### src/rtl/maquina_pkg.sv
// Shared definitions for the washing-machine sequencer and its phase blocks:
// state codes, default phase durations and the registered output bundle.
package maquina_pkg;

   typedef enum logic [2:0] {
      OCIOSO      = 3'd0,
      ENCHER      = 3'd1,
      LAVAR       = 3'd2,
      ESVAZIAR    = 3'd3,
      ENXAGUAR    = 3'd4,
      CENTRIFUGAR = 3'd5,
      CONCLUIDO   = 3'd6,
      ERRO        = 3'd7
   } estado_t;

   localparam int LARGURA_PADRAO           = 4;
   localparam int TEMPO_ENCHER_MAX_PADRAO  = 12;
   localparam int TEMPO_LAVAR_PADRAO       = 8;
   localparam int TEMPO_ESVAZIAR_PADRAO    = 4;
   localparam int TEMPO_CENTRIFUGAR_PADRAO = 6;
   localparam int TEMPO_ENXAGUAR           = 5;

   typedef struct packed {
      logic inicia_enxaguar;
      logic valvula_agua;
      logic motor_lavar;
      logic motor_centrifugar;
      logic bomba;
      logic pausado;
      logic concluido;
      logic erro;
   } saidas_t;

   // Phases the lid can freeze; the rinse phase keeps its own timing.
   function automatic logic pausavel(input estado_t e);
      return (e == ENCHER) || (e == LAVAR) || (e == ESVAZIAR) || (e == CENTRIFUGAR);
   endfunction

   function automatic saidas_t decodifica(input estado_t e, input logic pausa);
      saidas_t s;
      s = '0;
      s.pausado = pausa;
      unique case (e)
         ENCHER:      s.valvula_agua = ~pausa;
         LAVAR:       s.motor_lavar  = ~pausa;
         ESVAZIAR:    s.bomba        = ~pausa;
         ENXAGUAR:    s.inicia_enxaguar = 1'b1;
         CENTRIFUGAR: begin
            s.motor_centrifugar = ~pausa;
            s.bomba             = ~pausa;
         end
         CONCLUIDO:   s.concluido = 1'b1;
         ERRO:        s.erro      = 1'b1;
         default:     s = '0;
      endcase
      return s;
   endfunction

endpackage

### src/rtl/temporizador_fase.sv
// Phase timer: counts unpaused cycles inside one phase and flags the cycle
// whose edge ends the phase.
module temporizador_fase
   import maquina_pkg::*;
#(
   parameter int LARGURA = LARGURA_PADRAO
) (
   input  logic               clock,
   input  logic               reset,
   input  logic               limpar,
   input  logic               contar,
   input  logic [LARGURA-1:0] limite,
   output logic               fim
);

   localparam logic [LARGURA-1:0] UM = LARGURA'(1);

   logic [LARGURA-1:0] contagem;

   always_ff @(posedge clock) begin
      if (reset || limpar) begin
         contagem <= '0;
      end else if (contar) begin
         contagem <= contagem + UM;
      end
   end

   // fim only on a counting cycle, so a paused cycle can never end a phase.
   assign fim = contar && (contagem == (limite - UM));

endmodule

### src/rtl/controlador_ciclo.sv
// Washing-machine program sequencer: fill, wash, drain, rinse handshake,
// spin, with lid pause, fill/rinse timeouts and latched fault.
module controlador_ciclo
   import maquina_pkg::*;
#(
   parameter int TEMPO_ENCHER_MAX  = TEMPO_ENCHER_MAX_PADRAO,
   parameter int TEMPO_LAVAR       = TEMPO_LAVAR_PADRAO,
   parameter int TEMPO_ESVAZIAR    = TEMPO_ESVAZIAR_PADRAO,
   parameter int TEMPO_CENTRIFUGAR = TEMPO_CENTRIFUGAR_PADRAO,
   parameter int LARGURA           = LARGURA_PADRAO
) (
   input  logic       clock,
   input  logic       reset,
   input  logic       start,
   input  logic       tampa_aberta,
   input  logic       nivel_cheio,
   input  logic       enxaguar_ativo,
   output logic       inicia_enxaguar,
   output logic       valvula_agua,
   output logic       motor_lavar,
   output logic       motor_centrifugar,
   output logic       bomba,
   output logic [2:0] fase,
   output logic       pausado,
   output logic       concluido,
   output logic       erro
);

   localparam logic [LARGURA-1:0] LIM_ENCHER      = LARGURA'(TEMPO_ENCHER_MAX);
   localparam logic [LARGURA-1:0] LIM_LAVAR       = LARGURA'(TEMPO_LAVAR);
   localparam logic [LARGURA-1:0] LIM_ESVAZIAR    = LARGURA'(TEMPO_ESVAZIAR);
   localparam logic [LARGURA-1:0] LIM_CENTRIFUGAR = LARGURA'(TEMPO_CENTRIFUGAR);

   estado_t            estado;
   estado_t            estado_prox;
   saidas_t            saidas;
   saidas_t            saidas_prox;
   logic               pausa_prox;
   logic               visto;
   logic               limpar;
   logic               contar;
   logic               fim;
   logic [LARGURA-1:0] limite;

   temporizador_fase #(
      .LARGURA (LARGURA)
   ) u_temporizador (
      .clock  (clock),
      .reset  (reset),
      .limpar (limpar),
      .contar (contar),
      .limite (limite),
      .fim    (fim)
   );

   // State and the whole output bundle are registered together, so every
   // actuator changes on the same edge as fase.
   always_ff @(posedge clock) begin
      if (reset) begin
         estado <= OCIOSO;
         saidas <= '0;
      end else begin
         estado <= estado_prox;
         saidas <= saidas_prox;
      end
   end

   // Remembers that enxaguar acknowledged the start, so its falling edge
   // (not its initial low) is what ends the rinse phase.
   always_ff @(posedge clock) begin
      if (reset || limpar) begin
         visto <= 1'b0;
      end else if ((estado == ENXAGUAR) && enxaguar_ativo) begin
         visto <= 1'b1;
      end
   end

   // Timer control: cleared on every state change, counts unpaused cycles.
   always_comb begin
      limpar = (estado_prox != estado);
      contar = 1'b0;
      limite = LIM_ENCHER;
      unique case (estado)
         ENCHER: begin
            contar = ~tampa_aberta;
            limite = LIM_ENCHER;
         end
         LAVAR: begin
            contar = ~tampa_aberta;
            limite = LIM_LAVAR;
         end
         ESVAZIAR: begin
            contar = ~tampa_aberta;
            limite = LIM_ESVAZIAR;
         end
         ENXAGUAR: begin
            contar = ~visto;
            limite = LIM_ENCHER;
         end
         CENTRIFUGAR: begin
            contar = ~tampa_aberta;
            limite = LIM_CENTRIFUGAR;
         end
         default: begin
            contar = 1'b0;
            limite = LIM_ENCHER;
         end
      endcase
   end

   // Next state. An open lid freezes the pausable phases before any other rule.
   always_comb begin
      estado_prox = estado;
      unique case (estado)
         OCIOSO: begin
            if (start && !tampa_aberta) estado_prox = ENCHER;
         end
         ENCHER: begin
            if (!tampa_aberta) begin
               if (nivel_cheio)  estado_prox = LAVAR;
               else if (fim)     estado_prox = ERRO;
            end
         end
         LAVAR: begin
            if (!tampa_aberta && fim) estado_prox = ESVAZIAR;
         end
         ESVAZIAR: begin
            if (!tampa_aberta && fim) estado_prox = ENXAGUAR;
         end
         ENXAGUAR: begin
            if (!enxaguar_ativo && visto)             estado_prox = CENTRIFUGAR;
            else if (!enxaguar_ativo && !visto && fim) estado_prox = ERRO;
         end
         CENTRIFUGAR: begin
            if (!tampa_aberta && fim) estado_prox = CONCLUIDO;
         end
         CONCLUIDO: begin
            if (!start) estado_prox = OCIOSO;
         end
         ERRO: begin
            estado_prox = ERRO;
         end
         default: begin
            estado_prox = OCIOSO;
         end
      endcase
   end

   always_comb begin
      pausa_prox  = pausavel(estado) && tampa_aberta;
      saidas_prox = decodifica(estado_prox, pausa_prox);
   end

   assign fase              = estado;
   assign inicia_enxaguar   = saidas.inicia_enxaguar;
   assign valvula_agua      = saidas.valvula_agua;
   assign motor_lavar       = saidas.motor_lavar;
   assign motor_centrifugar = saidas.motor_centrifugar;
   assign bomba             = saidas.bomba;
   assign pausado           = saidas.pausado;
   assign concluido         = saidas.concluido;
   assign erro              = saidas.erro;

endmodule

### config.mk
export PLATFORM = ihp-sg13g2
export DESIGN_NAME = controlador_ciclo
export DESIGN_NICKNAME = d
export VERILOG_FILES = /design/src/rtl/maquina_pkg.sv /design/src/rtl/temporizador_fase.sv /design/src/rtl/controlador_ciclo.sv
export SDC_FILE = /design/constraint.sdc
export NUM_CORES = 1
export LEC_CHECK = 0
export ABC_AREA = 1
export ABC_CLOCK_PERIOD_IN_PS = 3510
export BUFFER_PORTS_ARGS = -buffer_cell sg13g2_buf_4
export CAP_MARGIN = 20
export CORE_AREA = 18 18 81 84
export DETAILED_ROUTE_END_ITERATION = 8
export DIE_AREA = 0 0 99 102
export SETUP_SLACK_MARGIN = 0.02
export SLEW_MARGIN = 20
export SYNTH_ARGS = -nofsm -noshare
export SYNTH_HDL_FRONTEND = slang
export SYNTH_SLANG_ARGS = --single-unit
### constraint.sdc
create_clock -name clock -period 3.51 [get_ports clock]
set_input_delay 0.351 -clock clock [delete_from_list [all_inputs] [get_ports clock]]
set_output_delay 0.351 -clock clock [all_outputs]
set_load 0.05 [all_outputs]
* After elaboration in Yosys (flattened, before gate mapping)
Index checks and enable logic that the tools add are counted.
** Word-level totals
- Word-level logic and storage cells :: 77
- Output and inout port bits :: 11
- Register bits after elaboration :: 16
- Input bits :: 6
** Cells by class
- Bitwise gates (word level) :: 8
- Equality and inequality tests :: 16
- Reduce and logical (&&, ||, !) cells :: 24
- Muxes and demuxes :: 16
- Add/subtract/negate cells :: 2
** Operators with widths (count)
- $mux 3 :: 10
- $eq 3x3->1 const B :: 8
- $pmux 3 s8 :: 1
- $eq 3x2->1 const B :: 4
- $pmux 4 s3 :: 1
- $reduce_or 2->1 :: 6
- $logic_and 1x1->1 :: 8
- $not 1->1 :: 8
- $reduce_or 7->1 :: 1
- $eq 3x1->1 const B :: 2
- $add 4x1->4 const B :: 1
- $eq 4x4->1 :: 1
- $logic_or 1x1->1 :: 4
- $reduce_or 4->1 :: 1
- $sub 4x1->4 const B :: 1
- $logic_not 1->1 :: 3
- $logic_not 3->1 :: 1
- $mux 1 :: 3
- $ne 3x3->1 :: 1
- $pmux 1 s2 :: 1

* Depth between registers and ports, before layout
Gate-level depths: netlist of run 1.
- Depth after elaboration :: 13
- Gate-level depth with buffers :: 15
- Mapped depth without buffers :: 15

* Modules after synthesis
From an unflattened synthesis of run 1, not the netlist that was laid out.
** Unflattened totals
- Cells, all modules :: 147
- Area total of the unflattened synthesis :: 1966.8 um^2
** By module, submodules not included
- controlador_ciclo :: sequential area each 587.9 um^2, area an instance 1451.5 um^2, instances 1, cells an instance 108
- temporizador_fase :: sequential area each 196.0 um^2, area an instance 515.3 um^2, instances 1, cells an instance 39

* Worst setup path after synthesis of run 1
Ideal clock, no wire load.
- Path kind :: register to register
- Start point :: register estado[0] (netlist: fase[0])
- End point :: register u_temporizador.contagem[0]
- Library setup time :: 0.132 ns
- Clock period less this slack :: 1.672 ns
- Path slack :: 1.838 ns
- Data required time :: 3.378 ns
- Arrival :: 1.540 ns
- Path buffers :: 0
- Stages on the path, launching flop included :: 11
- Cell sequence :: dfrbpq_1 > nand3_1 > nand2_1 > nor2_1 > xnor2_1 > nand3_1 > nand2_1 > o21ai_1 > nand2b_2 > xnor2_1 > nor3_1
** On the way
- Cells in the longest elaborated chain, start to end :: 11
** Ends and longest elaborated chain
- from (decl) :: line controlador_ciclo.sv:34 : estado_t estado;
- from (signal assigned) :: line controlador_ciclo.sv:63 : estado <= estado_prox;
- $eq 3x3->1 / $eq 3x2->1 (equally long branches) :: line controlador_ciclo.sv:83, controlador_ciclo.sv:114
- $pmux 4 s3 :: line controlador_ciclo.sv:83 : unique case (estado)
- $sub 4x1->4 :: line temporizador_fase.sv:29 : assign fim = contar && (contagem == (limite - UM));
- $eq 4x4->1 :: line temporizador_fase.sv:29
- $logic_and 1x1->1 :: line temporizador_fase.sv:29
- $mux 3 / $logic_and 1x1->1 (equally long branches) :: line controlador_ciclo.sv:121, controlador_ciclo.sv:132
- $mux 3 (on tied branches) :: line controlador_ciclo.sv:120, controlador_ciclo.sv:132
- $mux 3 (on tied branches) :: line controlador_ciclo.sv:119, controlador_ciclo.sv:131
- $pmux 3 s8 :: line controlador_ciclo.sv:114 : unique case (estado)
- $ne 3x3->1 :: line controlador_ciclo.sv:80 : limpar = (estado_prox != estado);
- $logic_or 1x1->1 :: line temporizador_fase.sv:21 : if (reset || limpar) begin
- to (signal assigned) :: line temporizador_fase.sv:24 : contagem <= contagem + UM;
- to (decl) :: line temporizador_fase.sv:18 : logic [LARGURA-1:0] contagem;
Several ways; a longest one is shown, not always the timed one.
A chain may end at the register's enable or synchronous reset.

* Final worst setup path of run 1
- Start point :: register estado[2] (netlist: fase[2])
- End point :: register visto
** On the way
- Cells in the longest elaborated chain, start to end :: 11
** Ends and longest elaborated chain
- $eq 3x3->1 / $eq 3x2->1 (equally long branches) :: line controlador_ciclo.sv:83, controlador_ciclo.sv:114
- $pmux 4 s3 :: line controlador_ciclo.sv:83
- $sub 4x1->4 :: line temporizador_fase.sv:29
- $eq 4x4->1 :: line temporizador_fase.sv:29
- $logic_and 1x1->1 :: line temporizador_fase.sv:29
- $mux 3 / $logic_and 1x1->1 (equally long branches) :: line controlador_ciclo.sv:121, controlador_ciclo.sv:132
- $mux 3 (on tied branches) :: line controlador_ciclo.sv:120, controlador_ciclo.sv:132
- $mux 3 (on tied branches) :: line controlador_ciclo.sv:119, controlador_ciclo.sv:131
- $pmux 3 s8 :: line controlador_ciclo.sv:114
- $ne 3x3->1 :: line controlador_ciclo.sv:80
- $logic_or 1x1->1 :: line controlador_ciclo.sv:71 : if (reset || limpar) begin
- to (signal assigned) :: line controlador_ciclo.sv:72 : visto <= 1'b0;
- to (signal assigned) :: line controlador_ciclo.sv:74 : visto <= 1'b1;
- to (decl) :: line controlador_ciclo.sv:39 : logic visto;
Several ways; a longest one is shown, not always the timed one.

==> impl_results.md, run 1 <==
* Status: complete, no violations
* Share of layout cells above drive strength 1 at 19.38%
* H-tree Lvls at 2
* Final worst path period share at between 50% and 60%
* LEAKAGE at roughly 120 nW
* Pin count of the biggest net entering global routing at 9
* First-pass GRT wire length at 4.903 mm
* CP endpoint kind: flop
* Worst Tran Pin Value at 0.2044 ns
* Initial antenna violation count at 0
* Clock Path Buffers at 2
* Fmax at 557.5 MHz
* Gates resized, CTS repair at 0
* Psw at 0.00006111 W
* Io pins at 17
* P&R area growth vs syn at 22.76%
* Slew headroom at just over 90%
* Crit-path max FO at 8
* Core Footprint at 4010 sq um
* Detail Route Antenna Nets at 0
* Reg power frac at 71.8%
* Required time worst endpoint at 3.54 ns
* Sequential area share after synthesis at a little under half
* DR vias at 838
* CP Data Arrival Time at ~1.8 ns
* Syn Area/Cell at 13.70 sq um
* RSZ-0062 raised after global routing: false
* Starting Density at 42.35%
* Worst Skew at between 0.005 and 0.006 ns
* Total track usage at 4.526%
* Max Cap Violations at 0
* TNS Setup at 0 ns
* Register area at 783.8 sq um
* CP startpoint kind: flop
* Clock share of power at between 10% and 20%
* Die Y at 102 um
* Int Pwr at 0.0002904 W
* XOR/XNOR share of the synthesized area at 4.274%
* Initial DRT Pass Iterations at 4
* Reg clk slew, reported paths at 0.04 ns
* Clk sink count at 16
* Drt via density at 5.238
* Min cycle time layout at 1.794 ns
* Min-delay src: visto$_SDFFE_PP0P_
* Final GP Congestion at around 0.46
* Routed WL at around 2.8 mm
* Synthesized instance count at 124
* Die W at 99 um
* DRT iter0 DRCs at 47
* Largest family of logic cells by synthesized area: simple AND/OR/NAND/NOR gates
* Worst reg2reg path depth at 13
* Diode count at 0
* Distinct cell type count after synthesis at 24
* Compound-Gate Fraction of Synth Area at 5.128%
* Nets at 168
* Peak supply drop at slightly below 2000 uV
* Top post-synthesis cells by count: 24 x nand2_1, 17 x inv_1, 16 x dfrbpq_1, 16 x nand3_1, 16 x nor2_1
* Rows at 17
* Number of global-route vias before repair at 869
* Non-filler cells, final at 160
* Most area-consuming cells after synthesis: dfrbpq_1 46%, nand2_1 10%, nand3_1 8.5%
* WL per Instance at 17.54 um
* I/O Buffers at 16
* Die Area at 10100 sq um
* Cell with the most instances after synthesis: nand2_1
* Hold WC Path Type: reg2reg
* Combinational share of power at 10.0%
* #FFs+latches synth at 16
* Mux cell area share after synthesis at 0%
* Syn. warnings at 1
* Fin. max-slew vios at 0
* Power Dens Cells at approximately 170 nW/um^2
* Reg2reg start: fase[2]$_SDFF_PP0_
* Postcts setup bufs at 0
* Share of the synthesized area in the top cell type at 46.15%
* Setup-failing EPs final at 0
* Filler Cells Inserted at 256
* TritonCTS Buffers at 5
* Max-fanout violation count at 0
* Post-synth top area cell: dfrbpq_1
* R2R Setup Slk at 1.72 ns
* DRC at 0
* Clock Latency Late Sink at roughly 0.17 ns
* Synth Flop Type: dfrbpq_1
* Hold path endpoint: visto$_SDFFE_PP0P_
* Post-Synthesis Cell Area at 1698 sq um
* Sw frac at 17.38%
* Area share of and/or/nand/nor cells after synthesis at between 30 and 40%
* Dpl cells at 155
* Reg-to-Reg End: visto$_SDFFE_PP0P_
* CTS tree: built
* WS Path Type: reg2reg
* Root buf cell: buf_2
* # Taps at 0
* Congestion Overflow GR at 0
* Worst hold path cell count at 2
* Final hold vios at 0
* Multi-input logic area at 778.4 sq um
* HPWL after DPL at 2.355 mm
* Cts hold-fix bufs at 0
[cells in the final DEF, fill, tap and decap left out, drive strengths merged, types with 4 or more instances in the layout]
cell type | Yosys | final
o21ai | 6 | 6
dfrbpq | 16 | 16
inv | 20 | 20
nor3 | 8 | 8
tiehi | 1 | 16
buf | 0 | 21
nand3 | 16 | 16
nor2 | 17 | 17
nand2 | 25 | 25
xnor2 | 4 | 4
[cells by family (layout without fill, tap and decap cells)]
family	Yosys count	after routing
buffers and inverters	20	41
xor gates and xnor gates	5	5
and+or+nand+nor	73	73
other	1	16
DFF	16	16
AOI/OAI and AO/OA	9	9
[flip-flops by register name, summed over array words and instances (netlist names)]
signal / flops
motor_centrifugar: 1
visto: 1
pausado: 1
concluido: 1
u_temporizador.contagem: 4
inicia_enxaguar: 1
motor_lavar: 1
erro: 1
bomba: 1
valvula_agua: 1
fase: 3
[per-layer routing]
metal   wire (um)  GRT usage (%)  up-vias
Metal1          -              -      462
Metal4        105         0.1881        0
Metal3       1248          6.763       15
Metal5          0              0        -
Metal2       1451          11.66      361
[stage by stage]
step / setup slack (ns) / util, % / power [W] / instance area [sq um] / hold slack, ns
3_5_place_dp: 1.689 / 50.86 / 0.0002910 / 2039 / 0.3028
5_1_grt: 1.486 / 51.99 / 0.0003668 / 2085 / 0.3042
4_1_cts: 1.724 / 51.99 / 0.0003548 / 2085 / 0.3160
6_report: 1.716 / 51.99 / 0.0003517 / 2085 / 0.3159
2_1_floorplan: 1.838 / - / 0.0002792 / 1807 / 0.2797
3_3_place_gp: 1.771 / 50.86 / 0.0002904 / 2039 / 0.2970
[worst max path at each step]
stage | startpoint | to | slack [ns]
2_1_floorplan | fase[0]$_SDFF_PP0_ | u_temporizador.contagem[0]$_SDFFE_PP0P_ | 1.84
3_3_place_gp | tampa_aberta | u_temporizador.contagem[3]$_SDFFE_PP0P_ | 1.77
3_5_place_dp | tampa_aberta | u_temporizador.contagem[3]$_SDFFE_PP0P_ | 1.69
4_1_cts | fase[2]$_SDFF_PP0_ | visto$_SDFFE_PP0P_ | 1.72
5_1_grt | fase[0]$_SDFF_PP0_ | visto$_SDFFE_PP0P_ | 1.49
6_report | fase[2]$_SDFF_PP0_ | visto$_SDFFE_PP0P_ | 1.72
[layout make-up]
class                   instances  share of cell area, %
flip-flops and latches         16                  37.60
multi-input cells              87                  37.34
repair buffers                 16                  11.14
inverters                      20                  6.179
tie cells                      16                  5.570
clock buffers                   5                  2.176
[power groups by stage]
stage	Combinational, W	Sequential [W]	Clock (W)
after floorplan	0.0000189	0.000260	0
after global placement	0.0000345	0.000256	0
after detailed placement	0.0000351	0.000256	0
after CTS	0.0000353	0.000252	0.0000671
after global routing	0.0000398	0.000252	0.0000749
final	0.0000352	0.000253	0.0000639
[critical path, stage by stage (launching register included)]
cell and delay, ns:
dfrbpq_1 0.30, inv_4 0.06, nor3_2 0.16, nand2b_2 0.10
a21oi_2 0.10, nor2b_2 0.16, nand3_1 0.16, nand2_1 0.08
nand2_1 0.09, nor2_2 0.09, nand3_1 0.08, nand2_1 0.05
nand2_1 0.12, nor3_1 0.12
Note: power is estimated with default switching activity, not from simulation.
==> run 2, diff against run 1 <==
--- a/config.mk
+++ b/config.mk
@@ -5,13 +5,14 @@
 export SDC_FILE = /design/constraint.sdc
 export NUM_CORES = 1
 export LEC_CHECK = 0
-export ABC_AREA = 1
-export ABC_CLOCK_PERIOD_IN_PS = 3510
+export ABC_AREA = 0
+export ABC_CLOCK_PERIOD_IN_PS = 1850
 export BUFFER_PORTS_ARGS = -buffer_cell sg13g2_buf_4
 export CAP_MARGIN = 20
 export CORE_AREA = 18 18 81 84
 export DETAILED_ROUTE_END_ITERATION = 8
 export DIE_AREA = 0 0 99 102
+export PLACE_DENSITY = 0.7
 export SETUP_SLACK_MARGIN = 0.02
 export SLEW_MARGIN = 20
 export SYNTH_ARGS = -nofsm -noshare
==> constraint.sdc (replaced) <==
create_clock -name clock -period 1.85 [get_ports clock]
set_input_delay 0.185 -clock clock [delete_from_list [all_inputs] [get_ports clock]]
set_output_delay 0.185 -clock clock [all_outputs]
set_load 0.05 [all_outputs]
==> run 2 against run 1 <==
- synthesized cell count increased by 4.0%
- first-iteration DRC count increased to 4.0 times the previous value
- via count increased by 31%
==> impl_results.md, run 2 <==
* Sequential area share after synthesis at between 40 and 50%
* Place WS at 0.1761 ns
* Syn. warnings at 1
* Worst reg2reg path depth at 7
* Final hold vios at 0
* Max Cap Violations at 0
* Final worst path period share at 88.15%
* WS Path Type: reg2reg
* Peak supply drop at 2195 uV
* Filler Cells Inserted at 222
* Setup-failing EPs final at 0
* Min cycle time layout at around 1.6 ns
* Congestion Overflow GR at 0
* Worst hold path cell count at 2
* Status: complete, no violations
* RSZ-0062 raised after global routing: false
* Diode count at 0
* Max reg flops at 4
* Share of layout cells above drive strength 1 at between 10% and 20%
* H-tree Lvls at 2
* Commonest cells after routing, fill and taps aside: 16 x dfrbpq_1, 16 x tiehi, 16 x buf_4, 13 x nor4_1, 13 x nor2_1
* Detail Route Antenna Nets at 0
* LEAKAGE at 117.5 nW
* Worst Skew at 0.008463 ns
* WL per Instance at about 23 um
* Io pins at 17
* Worst Tran Pin Value at 0.3697 ns
* Power Dens Cells at 296.4 nW/um^2
* Gates resized, CTS repair at 0
* DRT iter0 DRCs at between 150 and 200
* Register area at 783.8 sq um
* Synth Flop Type: dfrbpq_1
* Reg clk slew, reported paths at 0.06 ns
* Synthesized instance count at 129
* DRC at 0
* Fin. max-slew vios at 0
* Fmax at just over 600 MHz
* Final worst slack at ~0.22 ns
* Syn Area/Cell at 14.75 sq um
* Die Y at 102 um
* # Taps at 0
* Final GP Congestion at 0.4961
* DR vias at 1094
* CP Data Arrival Time at 1.69 ns
* CTS tree: built
* Core Footprint at between 4000 and 5000 sq um
* First-pass GRT wire length at about 6.3 mm
* P&R area growth vs syn at 20.88%
* I/O Buffers at 16
* Root buf cell: buf_2
* Distinct cell type count after synthesis at 32
* Cell with the most instances after synthesis: dfrbpq_1
* Crit-path max FO at 8
* HPWL after DPL at 3.097 mm
* CP startpoint kind: flop
* Die W at 99 um
* Drt via density at ~6.4
* Multi-input logic area at 961.6 sq um
* Clk sink count at 16
* Share of the synthesized area in the top cell type at 41.18%
* Largest Register: u_temporizador.contagem
* Post-Synthesis Cell Area at 1903 sq um
* Clock Path Buffers at 2
* Max-fanout violation count at 0
* Nets at 180
* Number of global-route vias before repair at around 1.0k
* Pin count of the biggest net entering global routing at 9
* TNS Setup at 0 ns
* Clock Latency Late Sink at 0.19 ns
* Slew headroom at between 80% and 90%
* Most area-consuming cells after synthesis: dfrbpq_1 41%, nor4_1 7.4%, a221oi_1 5.3%
* Starting Density at 47.47%
* Top post-synthesis cells by count: 16 x dfrbpq_1, 13 x nor2_1, 13 x nor4_1
* Rows at 17
* CP endpoint kind: flop
* Final Util at between 50% and 60%
* Post-synth top area cell: dfrbpq_1
* Hold WC Path Type: in2reg
* #FFs+latches synth at 16
* Die Area at 10100 sq um
* Total track usage at between 5 and 6%
* Initial antenna violation count at 0
* TritonCTS Buffers at 5
* Initial DRT Pass Iterations at 4
* Routed WL at 3.918 mm
* Required time worst endpoint at 1.91 ns
-- run 2: changes by cell type in the layout (fill, tap and decap cells not counted), moves of 5 or more --
cell      delta
nand2_1     -14
nor4_1      +12
buf_1       +12
a221oi_1     +7
inv_1        -5
nand3_1     -11
-- run 2: area by class of cell --
| type | instances | share of cell area [%] |
|---|---|---|
| Sequential cell | 16 | 34.07 |
| Clock buffer | 5 | 1.972 |
| Tie cell | 16 | 5.047 |
| Timing Repair Buffer | 29 | 14.27 |
| Multi-Input combinational cell | 94 | 41.80 |
| Inverter | 12 | 2.839 |
-- run 2: metal layers --
layer | up-vias | global-route usage, % | wire, um
Metal1 | 544 | - | -
Metal2 | 478 | 14.62 | 1862
Metal3 | 72 | 8.696 | 1656
Metal4 | 0 | 0.4701 | 399
Metal5 | - | 0 | 0
-- run 2: logic make-up after synthesis --
family	after synthesis	synth area share (%)
AO/OA/AOI/OAI	24	14.58
XOR/XNOR	5	3.813
buffers and inverters	18	7.912
flip-flops	16	41.18
other	1	0.3813
AND/OR/NAND/NOR	65	32.13
-- run 2: path summary, 6_finish.rpt --
| path | from | end | slack, ns |
|---|---|---|---|
| worst min register to register | u_temporizador.contagem[1]$_SDFFE_PP0P_ | u_temporizador.contagem[1]$_SDFFE_PP0P_ | 0.37 |
| worst max register to register | fase[2]$_SDFF_PP0_ | bomba$_SDFF_PP0_ | 0.22 |
| worst max-delay path | fase[2]$_SDFF_PP0_ | bomba$_SDFF_PP0_ | 0.22 |
| worst min-delay path | reset | u_temporizador.contagem[0]$_SDFFE_PP0P_ | 0.16 |
-- run 2: critical path, cell delays in order (launching register included) --
cell	delay, ns
dfrbpq_1	0.29
nand2b_2	0.15
nor4_1	0.20
or3_1	0.24
a221oi_1	0.19
buf_1	0.11
nor4_1	0.19
a21o_1	0.15
-- run 2: repair_timing --
action	4_1_cts	5_1_grt
endpoints found under the setup margin	0	5
hold buffers	0	0
setup buffers	0	4
-- run 2: report_power, final --
group,switching [W],internal (W)
Clock,0.0000770,0.0000535
Sequential,0.00000361,0.000474
Combinational,0.0000478,0.0000258
-- run 2: per-stage QoR --
stage,area [sq um],hold WS (ns),power (W),instances
finish,2301,0.1615,0.0006818,172
global route,2301,0.1523,0.0007079,172
CTS,2270,0.1558,0.0006854,168
detailed placement,2224,0.3489,0.0005559,163
global placement,2224,0.3487,0.0005541,163
floorplan,2012,0.2409,0.0005313,144
==> run 3, diff against run 2 <==
--- a/config.mk
+++ b/config.mk
@@ -12,6 +12,7 @@
 export CORE_AREA = 18 18 81 84
 export DETAILED_ROUTE_END_ITERATION = 8
 export DIE_AREA = 0 0 99 102
+export GPL_TIMING_DRIVEN = 0
 export PLACE_DENSITY = 0.7
 export SETUP_SLACK_MARGIN = 0.02
 export SLEW_MARGIN = 20
==> run 3 against run 2 <==
- largest cell class unchanged
- via count shrank 2.1%
- critical endpoint is now u_temporizador.contagem[2]$_SDFFE_PP0P_
- critical path type unchanged
- clock power fell by 5%
- wire length shrank 0.66%
- first-iteration DRC count is 31% lower
- non-clock buffer count up 1
==> impl_results.md, run 3 (synthesized netlist as in run 2, its figures left out) <==
* Die W at ~99 um
* Grt Metal4 use at 0.04701%
* R2R Setup Slk at 0.11 ns
* H-tree Lvls at 2
* Setup-failing EPs final at 0
* Grt Metal3 use at 8.175%
* Min cycle time layout at 1.739 ns
* Status: complete, no violations
* Clock Latency Late Sink at between 0.15 and 0.2 ns
* Final hold vios at 0
* Max Cap Violations at 0
* Drt via density at ~6.2
* Gates resized, CTS repair at 0
* Routing usage on Metal2 at 14.57%
* Crit path cell chain: buf_8, buf_1, nand2b_1, nor4_1, or3_1, buf_4, a221oi_1, a221oi_1, buf_2, nor4_1
* Fin. max-slew vios at 0
* Root buf cell: buf_2
* Worst Tran Pin Value at 0.3436 ns
* Peak supply drop at 2642 uV
* I/O Buffers at 16
* Slew headroom at 86.29%
* Final worst path period share at 94.00%
* Crit-path max FO at 8
* Rows at 17
* Crit path largest cell delay at about 0.30 ns
* DRC at 0
* CP startpoint kind: flop
* Nets at between 150 and 200
* Power Dens Cells at 289.6 nW/um^2
* DRT iter0 DRCs at 130
* Core Footprint at about 4000 sq um
* CP Data Arrival Time at 1.78 ns
* Commonest cells after routing, fill and taps aside: 17 x buf_4, 16 x dfrbpq_1, 16 x tiehi, 13 x nor4_1, 13 x nor2_1
* Congestion Overflow GR at 0
* # Taps at 0
* Crit path max-delay cell type: a221oi_1
* Area after DPL at roughly 2300 sq um
* HPWL after DPL at between 2 and 3 mm
* Routed WL at 3.892 mm
* Initial antenna violation count at 0
* Starting Density at a little under half
* Required time worst endpoint at 1.89 ns
* Pin count of the biggest net entering global routing at 9
* Final instance area at 2351 sq um
* Final GP Congestion at 0.4703
* First-pass GRT wire length at 6.141 mm
* Die Area at 10100 sq um
* Diode count at 0
* WS Path Type: reg2reg
* Max-fanout violation count at 0
* WL per Instance at 22.50 um
* Layer with the highest usage: Metal2
* Detail Route Antenna Nets at 0
* Clk sink count at 16
* Largest Register: u_temporizador.contagem
* Most common cell after layout, fill and taps aside: buf_4
* Clock Path Buffers at 2
* Fmax at 575.1 MHz
* Io pins at 17
* TNS Setup at 0 ns
* Worst Skew at 0.008613 ns
* LEAKAGE at 111.0 nW
* Share of layout cells above drive strength 1 at 18.50%
* TritonCTS Buffers at 5
* WHS at 0.1698 ns
* P&R area growth vs syn at 23.55%
* Total track usage at 5.538%
* Initial DRT Pass Iterations at 4
* DR vias at 1071
* CP endpoint kind: flop
* Die Y at 102 um
* Number of global-route vias before repair at 1045
* RSZ-0062 raised after global routing: true
* Hold WC Path Type: in2reg
* Final Util at between 50% and 60%
* CTS tree: built
* Reg clk slew, reported paths at 0.05 ns
* Max reg flops at 4
==> run 3: final timing paths <==
check | from | endpoint | cells after the start
max | fase[2]$_SDFF_PP0_ | u_temporizador.contagem[2]$_SDFFE_PP0P_ | 10
min | reset | u_temporizador.contagem[3]$_SDFFE_PP0P_ | 2
min reg2reg | visto$_SDFFE_PP0P_ | visto$_SDFFE_PP0P_ | 2
max reg2reg | fase[2]$_SDFF_PP0_ | u_temporizador.contagem[2]$_SDFFE_PP0P_ | 10
==> run 3: stage by stage <==
stage	worst slack (ns)	total power (W)	cells
floorplan	0.3425	0.0005313	144
global placement	0.2811	0.0005556	160
detailed placement	0.04257	0.0005581	163
CTS	0.03055	0.0006822	168
global route	-0.05479	0.0007075	173
finish	0.1110	0.0006809	173
==> run 3: metal layers <==
layer / up-vias / wire length, um
Metal1: 546 / -
Metal2: 481 / 2104
Metal3: 42 / 1644
Metal4: 2 / 127
Metal5: - / 14
==> run 3: critical path, delay by kind of cell (launching register included) <==
kind                   cells  cell delay [ns]
and+or+nand+nor            4             0.50
buffers and inverters      4             0.48
AOI/OAI and AO/OA          2             0.42
DFF                        1             0.21
==> run 3: cell type report <==
class	count	area (sq um)
Timing Repair Buffer	24	293.9
Tie cell	16	116.1
Buffer	6	85.28
Fill cell	244	1658
Inverter	12	65.32
Multi-Input combinational cell	94	961.6
Sequential cell	16	783.8
Clock buffer	5	45.36
==> run 3: what timing repair did <==
action,in CTS,in global routing
endpoints found under the setup margin,0,9
hold buffers,0,0
setup buffers,0,5
==> run 3: power by group <==
part | switching (W) | internal (W)
clock | 0.0000720 | 0.0000534
sequential | 0.00000318 | 0.000475
combinational | 0.0000486 | 0.0000291
